[src/rtl/dsm_pkg.sv]
// dsm_pkg: shared constants and saturating-add helper for the delta-sigma modulator
package dsm_pkg;
  typedef struct packed {
    logic signed [31:0] sum;
    logic ovf;
  } sat_t;
  function automatic int fs(input int data_w);
    return 1 << (data_w - 1);
  endfunction
  function automatic int acc_max(input int acc_w);
    return (1 << (acc_w - 1)) - 1;
  endfunction
  function automatic int acc_min(input int acc_w);
    return -(1 << (acc_w - 1));
  endfunction
  function automatic sat_t sat_add(input longint a, input longint b, input int acc_w);
    longint s, hi, lo;
    s = a + b;
    hi = longint'(acc_max(acc_w));
    lo = longint'(acc_min(acc_w));
    return s > hi ? sat_t'{32'(hi), 1'b1} : s < lo ? sat_t'{32'(lo), 1'b1} : sat_t'{32'(s), 1'b0};
  endfunction
endpackage

[src/rtl/dsm_sat_acc.sv]
// dsm_sat_acc: saturating accumulator register, advances on en
module dsm_sat_acc
  import dsm_pkg::*;
#(
  parameter int ACC_W = 12
) (
  input  logic                    CLK,
  input  logic                    reset,
  input  logic                    en,
  input  logic signed [ACC_W:0]   addend,
  output logic signed [ACC_W-1:0] acc,
  output logic                    ovf
);
  sat_t r;
  always_comb r = sat_add(longint'(acc), longint'(addend), ACC_W);
  assign ovf = r.ovf;
  always_ff @(posedge CLK)
    if (reset) acc <= '0;
    else if (en) acc <= ACC_W'(r.sum);
endmodule

[src/rtl/dsm_mod2.sv]
// dsm_mod2: second-order CIFB delta-sigma modulator with sample handshake and sticky flags
module dsm_mod2
  import dsm_pkg::*;
#(
  parameter int DATA_W = 8,
  parameter int ACC_W  = DATA_W + 4,
  parameter int OSR    = 64
) (
  input  logic                     CLK,
  input  logic                     reset,
  input  logic                     en,
  input  logic signed [DATA_W-1:0] din,
  input  logic                     din_valid,
  output logic                     din_ready,
  output logic                     bit_out,
  output logic                     ovl,
  output logic                     underrun,
  input  logic                     clr_flags
);
  localparam int CW = $clog2(OSR);
  localparam logic signed [ACC_W:0] FSV = (ACC_W + 1)'(fs(DATA_W));
  logic [CW-1:0] cnt;
  logic signed [DATA_W-1:0] x_reg;
  logic signed [ACC_W-1:0] int1, int2;
  logic signed [ACC_W:0] fb, a1, a2;
  logic ovf1, ovf2, bit_next;
  assign fb = bit_out ? FSV : -FSV;
  assign a1 = (ACC_W + 1)'(x_reg) - fb;
  assign a2 = (ACC_W + 1)'(int1) - fb;
  assign bit_next = longint'(int2) + longint'(a2) >= 0;
  assign din_ready = en && cnt == CW'(OSR - 1);
  dsm_sat_acc #(.ACC_W(ACC_W)) u_int1 (
    .CLK(CLK), .reset(reset), .en(en), .addend(a1), .acc(int1), .ovf(ovf1)
  );
  dsm_sat_acc #(.ACC_W(ACC_W)) u_int2 (
    .CLK(CLK), .reset(reset), .en(en), .addend(a2), .acc(int2), .ovf(ovf2)
  );
  always_ff @(posedge CLK)
    if (reset) begin
      cnt      <= '0;
      x_reg    <= '0;
      bit_out  <= 1'b0;
      ovl      <= 1'b0;
      underrun <= 1'b0;
    end else begin
      if (en) begin
        cnt     <= din_ready ? '0 : cnt + 1'b1;
        bit_out <= bit_next;
      end
      if (din_ready && din_valid) x_reg <= din;
      ovl      <= (en && (ovf1 || ovf2)) || (ovl && !clr_flags);
      underrun <= (din_ready && !din_valid) || (underrun && !clr_flags);
    end
endmodule

[config.mk]
export PLATFORM = ihp-sg13g2
export DESIGN_NAME = dsm_mod2
export DESIGN_NICKNAME = d
export VERILOG_FILES = /design/src/rtl/dsm_pkg.sv /design/src/rtl/dsm_sat_acc.sv /design/src/rtl/dsm_mod2.sv
export SDC_FILE = /design/constraint.sdc
export NUM_CORES = 1
export LEC_CHECK = 0
export BUFFER_PORTS_ARGS = -buffer_cell sg13g2_buf_2
export CAP_MARGIN = 10
export CORE_MARGIN = 20
export CORE_UTILIZATION = 55
export CTS_CLUSTER_DIAMETER = 200
export DETAILED_ROUTE_END_ITERATION = 8
export PLACE_DENSITY = 0.76
export SYNTH_ARGS = -nofsm -noshare
export SYNTH_HDL_FRONTEND = slang
export SYNTH_HIERARCHICAL = 1
export SYNTH_SLANG_ARGS = --single-unit
[constraint.sdc]
create_clock -name CLK -period 2 [get_ports CLK]
set_input_delay 0.1 -clock CLK [delete_from_list [all_inputs] [get_ports CLK]]
set_output_delay 0.1 -clock CLK [all_outputs]
set_load 0.02 [all_outputs]
==> summary.txt, run 1 <==
POWER AND IR DROP
---------------------------------------------------------------------------------------
Pwr/cell area ............................................................   419 nW/um2
Total power after layout .................................................      3.26 mW
Cell leakage power .......................................................       310 nW
Worst IR drop on VDD .....................................................    0.00505 V

SYNTH
---------------------------------------------------------------------------------------
Synth Register Bits ......................................................           41
Netlist cell types .......................................................           34
Share of Yosys cell area claimed by the top area cell type ...............        28.5%
Synthesized area divided by synthesized cell count .......................     13.1 um2
Yosys synthesis warning count ............................................            5
Netlist Area Pre-Place ...................................................     7040 um2
Share of the yosys chip area belonging to registers ......................        28.5%
Most used DFF post-synth .................................................     dfrbpq_1
Gate Count Post-Synth ....................................................          539
Synth area leaders ....................................................... dfrbpq_1 29%, a21oi_1 7.7%, o21ai_1 7.5%
Cell type with the largest total area after synthesis ....................     dfrbpq_1

DRT
---------------------------------------------------------------------------------------
Sum of Metal3 wire segment lengths after detailed routing ................      5600 um
Max layer used ...........................................................       Metal4
Number of violations reported at the end of detailed-routing iteration 0 .          255
Post-Route WL ............................................................     13700 um
Count of antenna-violating nets left after detailed routing ..............            0
Routed Metal4 length .....................................................       878 um
Detailed-route vias per instance .........................................         6.49
Average wire per standard cell ...........................................      21.4 um
DRT Pass-1 Iters .........................................................            4
DRC Markers ..............................................................            0
Vias after detailed routing ..............................................         4161
Wire length on Metal2 ....................................................      7250 um

GRT
---------------------------------------------------------------------------------------
First-pass GRT wire length ...............................................     22300 um
Vias in the first global route ...........................................         3842
GRT Util Overall .........................................................        7.88%
Maximum number of pins on one net before global-route repair .............            9
Final global-route overflow total ........................................            0
Antenna violations before repair .........................................            0

CLOCKING
---------------------------------------------------------------------------------------
Clock transition at the registers of the reported paths ..................        50 ps
Insertion delay to the later sink of the worst-skew pair .................       240 ps
Total clock buffers created by CTS .......................................            9
H-Tree Depth .............................................................            3
CTS tree .................................................................        built
Clock sink count .........................................................           41
Clock tree root driver cell ..............................................        buf_4
Largest buffer count on any clock path ...................................            2

CRITICAL PATH
---------------------------------------------------------------------------------------
Kind of critical path .................................................... flip-flop to flip-flop
Required time reported for the critical path endpoint ....................      2120 ps
CP startpoint kind .......................................................    flip-flop
CP endpoint kind .........................................................    flip-flop
Arrival time of data at the critical path endpoint .......................      2010 ps
Critical Path Fanout Max .................................................            8

RUN STATUS
---------------------------------------------------------------------------------------
Outcome .................................................................. finished clean

STA
---------------------------------------------------------------------------------------
Highest attainable clock frequency .......................................      531 MHz
Number of pins with negative max-slew slack in the final report ..........            0
Crit share post-route ....................................................        94.1%
Max-slew headroom at the worst pin .......................................        89.9%
Post-layout min period ...................................................      1880 ps
Number of max-fanout violations in the final report ......................            0
Final sum of negative setup slack ........................................         0 ps
Least-Margin Pin Slew ....................................................       254 ps
Fin. Hold Viols ..........................................................            0
Worst clock skew on the final layout .....................................      9.19 ps
Final number of setup-violating endpoints ................................            0
Setup repair after global routing missed its margin ......................           no

FINAL LAYOUT
---------------------------------------------------------------------------------------
Number of nets at the end of the flow ....................................          649
Relative area change from synthesis to final layout ......................        10.4%
Number of filler cells placed in the layout ..............................          707
Share of cells above drive strength 1 ....................................        7.02%
Antenna Diode Count ......................................................            0

PLACED DESIGN
---------------------------------------------------------------------------------------
RePlAce Congestion .......................................................        0.480
Final HPWL DP ............................................................     10600 um
Number of port buffers ...................................................           16

DIE
---------------------------------------------------------------------------------------
Std-Cell Core Area .......................................................    12400 um2
Starting density of the core .............................................        57.0%
Ports ....................................................................           17
Std cell rows ............................................................           29
Die height ...............................................................       153 um
Total number of tap cells ................................................            0
Full die area ............................................................    23500 um2
Chip width ...............................................................       153 um

JOB
---------------------------------------------------------------------------------------
Max Cap Violations .......................................................            0

WORST HOLD PATH
---------------------------------------------------------------------------------------
Hold crit path type ...................................................... input port to flip-flop

-- synth_stat cells (5+ instances only) --
cell type and instances:
or3_1 5, o21ai_1 58, nand3_1 12, nor3_1 7, xnor2_1 19, buf_8 8, a21oi_1 60, nand2_1 33
a22oi_1 33, and2_1 29, inv_1 29, nand2b_1 12, nor2_1 48, mux2_1 17, and4_1 5, xor2_1 18
or2_1 22, nor2b_1 6, a21o_1 11, a221oi_1 17, nor4_1 13, buf_1 12, dfrbpq_1 41
-- logic make-up after synthesis --
family	Yosys count	share of synthesized area, %
flip-flops	41	28.5
multiplexers	17	4.38
other	3	0.309
XOR/XNOR	37	7.63
AO/OA/AOI/OAI	181	26.2
AND/OR/NAND/NOR	207	26.2
buffers and inverters	53	6.78
-- cell type report --
cell class              instances  area [um2]  share of cell area, %
repair buffers                 70         546                   7.02
multi-input cells             442        4580                   58.9
flip-flops and latches         41        2010                   25.9
clock buffers                   9         131                   1.68
tie cells                      41         298                   3.83
clock inverters                 7        38.1                  0.490
inverters                      31         172                   2.22
-- per-layer routing --
metal   up-vias  global-route usage [%]
Metal5        -                       0
Metal3      169                    11.5
Metal2     1884                    21.2
Metal1     2108                       -
Metal4        0                       0
-- worst max-delay path: stages, from the launching register on --
cell and delay, ps:
dfrbpq_1 270, and2_1 150, mux2_1 120, xnor2_1 100
inv_1 110, and2_1 130, a21oi_1 110, a221oi_1 100
a21o_1 140, or2_2 190, buf_1 120, a221oi_1 170
nor2_1 60
-- stage by stage --
| stage | instance area (um2) | hold slack [ps] | instances | utilization (%) | setup slack (ps) |
|---|---|---|---|---|---|
| 2_1_floorplan | 7320 | 153 | 577 | - | 74.3 |
| 3_5_place_dp | 7540 | 308 | 622 | 61.0 | 131 |
| 3_3_place_gp | 7540 | 295 | 622 | 61.0 | 176 |
| 5_1_grt | 7770 | 67.2 | 641 | 62.9 | 21.0 |
| 4_1_cts | 7710 | 71.4 | 638 | 62.3 | 94.1 |
| 6_report | 7770 | 67.3 | 641 | 62.9 | 118 |
-- what timing repair did --
action / in CTS / in global routing
setup endpoints to repair: 0 / 4
setup buffers: 0 / 3
resized for setup: 0 / 6
hold buffers: 0 / 0
-- cell usage in the layout, fill, tap and decap left out, types with 22 or more instances in the layout --
cell type / n
buf_1: 49
tiehi: 41
dfrbpq_1: 40
nor2_1: 48
and2_1: 29
nand2_1: 33
or2_1: 22
o21ai_1: 58
inv_1: 36
a21oi_1: 60
a22oi_1: 33
-- power by group --
| part | switching, mW | internal [mW] |
|---|---|---|
| logic | 0.831 | 0.587 |
| registers | 0.144 | 1.29 |
| clock network | 0.227 | 0.176 |
-- path summary, 6_finish.rpt --
kind,start,to,slack [ps],depth (start not counted)
max reg2reg,u_int1/acc[7]$_SDFFE_PP0P_,u_int2/acc[0]$_SDFFE_PP0P_,120,12
min,clr_flags,ovl$_SDFF_PP0_,70,3
max,u_int1/acc[7]$_SDFFE_PP0P_,u_int2/acc[0]$_SDFFE_PP0P_,120,12
min reg2reg,ovl$_SDFF_PP0_,ovl$_SDFF_PP0_,320,2
Note: power is estimated with default switching activity, not from simulation.
==> run 2: changes to the inputs <==
--- a/config.mk
+++ b/config.mk
@@ -5,13 +5,14 @@
 export SDC_FILE = /design/constraint.sdc
 export NUM_CORES = 1
 export LEC_CHECK = 0
+export ABC_AREA = 1
 export BUFFER_PORTS_ARGS = -buffer_cell sg13g2_buf_2
 export CAP_MARGIN = 10
 export CORE_MARGIN = 20
 export CORE_UTILIZATION = 55
 export CTS_CLUSTER_DIAMETER = 200
 export DETAILED_ROUTE_END_ITERATION = 8
-export PLACE_DENSITY = 0.76
+export PLACE_DENSITY = 0.77
 export SYNTH_ARGS = -nofsm -noshare
 export SYNTH_HDL_FRONTEND = slang
 export SYNTH_HIERARCHICAL = 1
==> run 2 against run 1 <==
Net effect:
- sequential power is 6% lower
- power is 11% lower
- die area is 13% lower
- highest routed layer unchanged
- cell area is 15% lower
- sequential share of layout area is 4.6 points higher
- non-clock buffer count is 9 lower
- critical endpoint is now ovl$_SDFF_PP0_
- critical path depth is 12 higher
- fmax is 1.4% lower
- clock power is 7.2% lower
- global-route usage is 1.8 points lower
- critical path type unchanged
- combinational power is 17% lower
==> summary.txt, run 2 <==
RUN STATUS
---------------------------------------------------------------------------------------
Outcome .................................................................. finished clean

CLOCKING
---------------------------------------------------------------------------------------
Clock transition at the registers of the reported paths ..................        50 ps   about the same
Clock tree root driver cell ..............................................        buf_4
Total clock buffers created by CTS .......................................            9   unchanged
Insertion delay to the later sink of the worst-skew pair .................       230 ps   about the same
Largest buffer count on any clock path ...................................            2   unchanged
CTS tree .................................................................        built
Clock sink count .........................................................           41   unchanged
H-Tree Depth .............................................................            3   unchanged

STA
---------------------------------------------------------------------------------------
Post-layout min period ...................................................      1910 ps   +26.5 ps
Highest attainable clock frequency .......................................      524 MHz   -1.4%
Post-Route Hold Slack ....................................................      75.2 ps   +7.89 ps
Max-slew headroom at the worst pin .......................................        92.0%   +2.1 points
Least-Margin Pin Slew ....................................................       201 ps   -52.5 ps
Number of pins with negative max-slew slack in the final report ..........            0   unchanged
Crit share post-route ....................................................        95.4%   +1.3 points
Fin. Hold Viols ..........................................................            0   unchanged
Worst clock skew on the final layout .....................................      9.51 ps   +0.322 ps
Number of max-fanout violations in the final report ......................            0   unchanged
Final number of setup-violating endpoints ................................            0   unchanged

SYNTH
---------------------------------------------------------------------------------------
Share of the yosys chip area belonging to registers ......................        34.7%   +6.1 points
Library cell with the highest instance count after synthesis .............      nand2_1
Netlist cell types .......................................................           23   -32%
Synth area leaders ....................................................... dfrbpq_1 35%, nand2_2 12%, nand2_1 10%
Synthesized area divided by synthesized cell count .......................     13.3 um2   +2.2%
Synth Register Bits ......................................................           41   unchanged
Share of Yosys cell area claimed by the top area cell type ...............        34.7%   +6.1 points
Complex-gate fraction of the synthesized area ............................        16.3%   -9.8 points
Most used DFF post-synth .................................................     dfrbpq_1
Gate Count Post-Synth ....................................................          434   -19%
Yosys synthesis warning count ............................................            5   unchanged
Fraction of synthesized cell area in xor and xnor cells ..................        10.0%   +2.4 points
Combinational family with the most area after synthesis .................. simple AND/OR/NAND/NOR gates
Portion of netlist area occupied by mux cells ............................           0%   -4.4 points
Netlist Area Pre-Place ...................................................     5790 um2   -18%
Leading post-synthesis cells by instance count ........................... 83 x nand2_1, 66 x nand2_2, 41 x dfrbpq_1
Simple-gate area share of the yosys netlist ..............................        30.8%   +4.6 points
Cell type with the largest total area after synthesis ....................     dfrbpq_1

WORST HOLD PATH
---------------------------------------------------------------------------------------
Launch instance of the worst min-delay path ..............................       din[7]
Hold depth ...............................................................            3   unchanged
Hold crit path type ...................................................... input port to flip-flop
Hold Path End ............................................................ x_reg[7]$_SDFFE_PP0P_

CRITICAL PATH
---------------------------------------------------------------------------------------
R2r worst-path depth .....................................................           24   +12
Worst path slowest cell ..................................................     dfrbpq_2
Arrival time of data at the critical path endpoint .......................      2010 ps   about the same
Setup slack of the worst register-to-register path .......................        90 ps   -30 ps
CP startpoint kind .......................................................    flip-flop
Destination of the worst register-to-register timing path ................ ovl$_SDFF_PP0_
Critical path, cell by cell .............................................. nor2_2 -> o21ai_1 -> nand2_1 -> nand2_2 -> nand2_2 -> nand2_2 -> nand2_2 -> nand2_2 -> nand2_2 -> nand2_2 -> nand2_2 -> nand2_2 -> nand2_2 -> nand2_2 -> nand2_2 -> nand2_2 -> nand2_2 -> nand3_1 -> buf_1 -> nand2_2 -> nand2_2 -> nand2_2 -> o21ai_1 -> a21oi_1
Most used cell, CP .......................................................      nand2_2
Kind of cell adding the most delay to the critical path .................. simple AND/OR/NAND/NOR gates
Startpoint of the worst-slack reg-to-reg timing path ..................... u_int1/acc[1]$_SDFFE_PP0P_
Required time reported for the critical path endpoint ....................      2100 ps   -20 ps
Maximum cell stage delay along the critical path .........................       240 ps   -30 ps
CP endpoint kind .........................................................    flip-flop
Buffering stage count on the worst path with inverters included ..........            1   -1
Kind of critical path .................................................... flip-flop to flip-flop
Critical Path Fanout Max .................................................            7   -1

DIE
---------------------------------------------------------------------------------------
Chip width ...............................................................       143 um   -6.9%
Std-Cell Core Area .......................................................    10000 um2   -19%
Ports ....................................................................           17   unchanged
Std cell rows ............................................................           26   -10%
Total number of tap cells ................................................            0   unchanged
Starting density of the core .............................................        57.7%   +0.69 points
Full die area ............................................................    20300 um2   -13%
Die height ...............................................................       143 um   -6.9%

FINAL LAYOUT
---------------------------------------------------------------------------------------
Antenna Diode Count ......................................................            0   unchanged
Number of filler cells placed in the layout ..............................          508   -28%
Relative area change from synthesis to final layout ......................        14.5%
Number of nets at the end of the flow ....................................          546   -16%
Storage element area .....................................................     2020 um2   +0.45%
Share of cells above drive strength 1 ....................................        26.6%   +20 points
Footprint of the multi-input gates .......................................     3330 um2   -27%
Most frequent standard cell in the layout excluding fill and tap cells ...      nand2_1
Top library cells by usage in the layout, fill and taps aside ............ 78 x nand2_1, 71 x nand2_2, 47 x inv_1

GRT
---------------------------------------------------------------------------------------
Busiest grt layer ........................................................       Metal2
Global routing usage on Metal4 ...........................................           0%   unchanged
First-pass GRT wire length ...............................................     14300 um   -36%
GR Util Metal2 ...........................................................        15.2%   -6.0 points
Final global-route overflow total ........................................            0   unchanged
GRT Util Overall .........................................................        6.06%   -1.8 points
Antenna violations before repair .........................................            0   unchanged
Vias in the first global route ...........................................         2604   -32%
Maximum number of pins on one net before global-route repair .............            9   unchanged
Metal3 Usage GRT .........................................................        9.68%   -1.8 points

PLACED DESIGN
---------------------------------------------------------------------------------------
Final HPWL DP ............................................................      6790 um   -36%
RePlAce Congestion .......................................................        0.488   +1.7%
Number of port buffers ...................................................           16   unchanged

DRT
---------------------------------------------------------------------------------------
Count of antenna-violating nets left after detailed routing ..............            0   unchanged
Vias after detailed routing ..............................................         2761   -34%
Post-Route WL ............................................................      8900 um   -35%
DRC Markers ..............................................................            0   unchanged
Average wire per standard cell ...........................................      16.5 um   -23%
DRT Pass-1 Iters .........................................................            4   unchanged
Detailed-route vias per instance .........................................         5.13   -21%
Number of violations reported at the end of detailed-routing iteration 0 .          132   -48%

POWER AND IR DROP
---------------------------------------------------------------------------------------
Cell leakage power .......................................................       250 nW   -19%
Total power after layout .................................................      2.92 mW   -11%
Pwr/cell area ............................................................   440 nW/um2   +4.8%
Worst IR drop on VDD .....................................................    0.00475 V   -5.9%

JOB
---------------------------------------------------------------------------------------
Max Cap Violations .......................................................            0   unchanged

==> run 2: cell count changes after synthesis, sizes merged, moves of 18 or more <==
cell	previous run	this run
o21ai	58	40
a22oi	33	3
nand2	34	149
and2	29	0
nor2	51	21
==> run 2: how the worst max path moves through the flow <==
stage                                           from             end  slack, ps  cells after the start
after detailed placement  u_int1/acc[0]$_SDFFE_PP0P_  ovl$_SDFF_PP0_          6                     25
after global placement    u_int1/acc[1]$_SDFFE_PP0P_  ovl$_SDFF_PP0_         80                     25
after global routing      u_int1/acc[1]$_SDFFE_PP0P_  ovl$_SDFF_PP0_        -60                     24
after floorplan                 bit_out$_SDFFE_PP0P_  ovl$_SDFF_PP0_        140                     22
final                     u_int1/acc[1]$_SDFFE_PP0P_  ovl$_SDFF_PP0_         90                     24
after CTS                 u_int1/acc[2]$_SDFFE_PP0P_  ovl$_SDFF_PP0_         20                     23
==> run 2: layer usage <==
metal | up-vias | share of wire, % | wire (um)
Metal1 | 1559 | - | -
Metal2 | 1162 | 57 | 5070
Metal3 | 40 | 41 | 3640
Metal4 | 0 | 2.1 | 190
Metal5 | - | 0 | 0
==> run 2: power breakdown <==
part | internal (mW) | total [mW] | switching (mW)
logic | 0.502 | 1.18 | 0.679
registers | 1.26 | 1.36 | 0.104
clock network | 0.176 | 0.375 | 0.199
total | 1.93 | 2.92 | 0.982
==> run 2: worst min-delay path, delay by kind of cell <==
kind            cells  cell delay [ps]
compound gates      2              110
buf+inv             1               60
==> run 2: logic make-up (layout without fill, tap and decap cells) <==
logic type,after synthesis,after routing
compound gates,90,90
flops,41,41
buf+inv,58,124
simple gates,202,202
xor+xnor,40,40
other cells,3,41
==> run 2: metrics by stage <==
step	utilization [%]	area [um2]	TNS, ps	setup slack, ps	cells
2_1_floorplan	-	6070	0	143	472
3_3_place_gp	62.0	6230	0	78.2	495
3_5_place_dp	62.0	6230	0	6.18	495
4_1_cts	63.7	6400	0	19.3	511
5_1_grt	66.0	6640	-502	-64.5	538
6_report	66.0	6640	0	91.7	538
==> run 2: timing repair <==
item                                    4_1_cts  5_1_grt
endpoints found under the setup margin        1       19
resized for setup                             2       12
setup buffers                                 0       27
hold buffers                                  0        0
pin swaps                                     0       14
==> run 2: area by class of cell <==
class,count,share of cell area (%)
multi-input cells,332,50.3
flip-flops and latches,41,30.4
repair buffers,61,8.12
tie cells,41,4.48
inverters,47,4.16
clock buffers,9,1.97
clock inverters,7,0.574
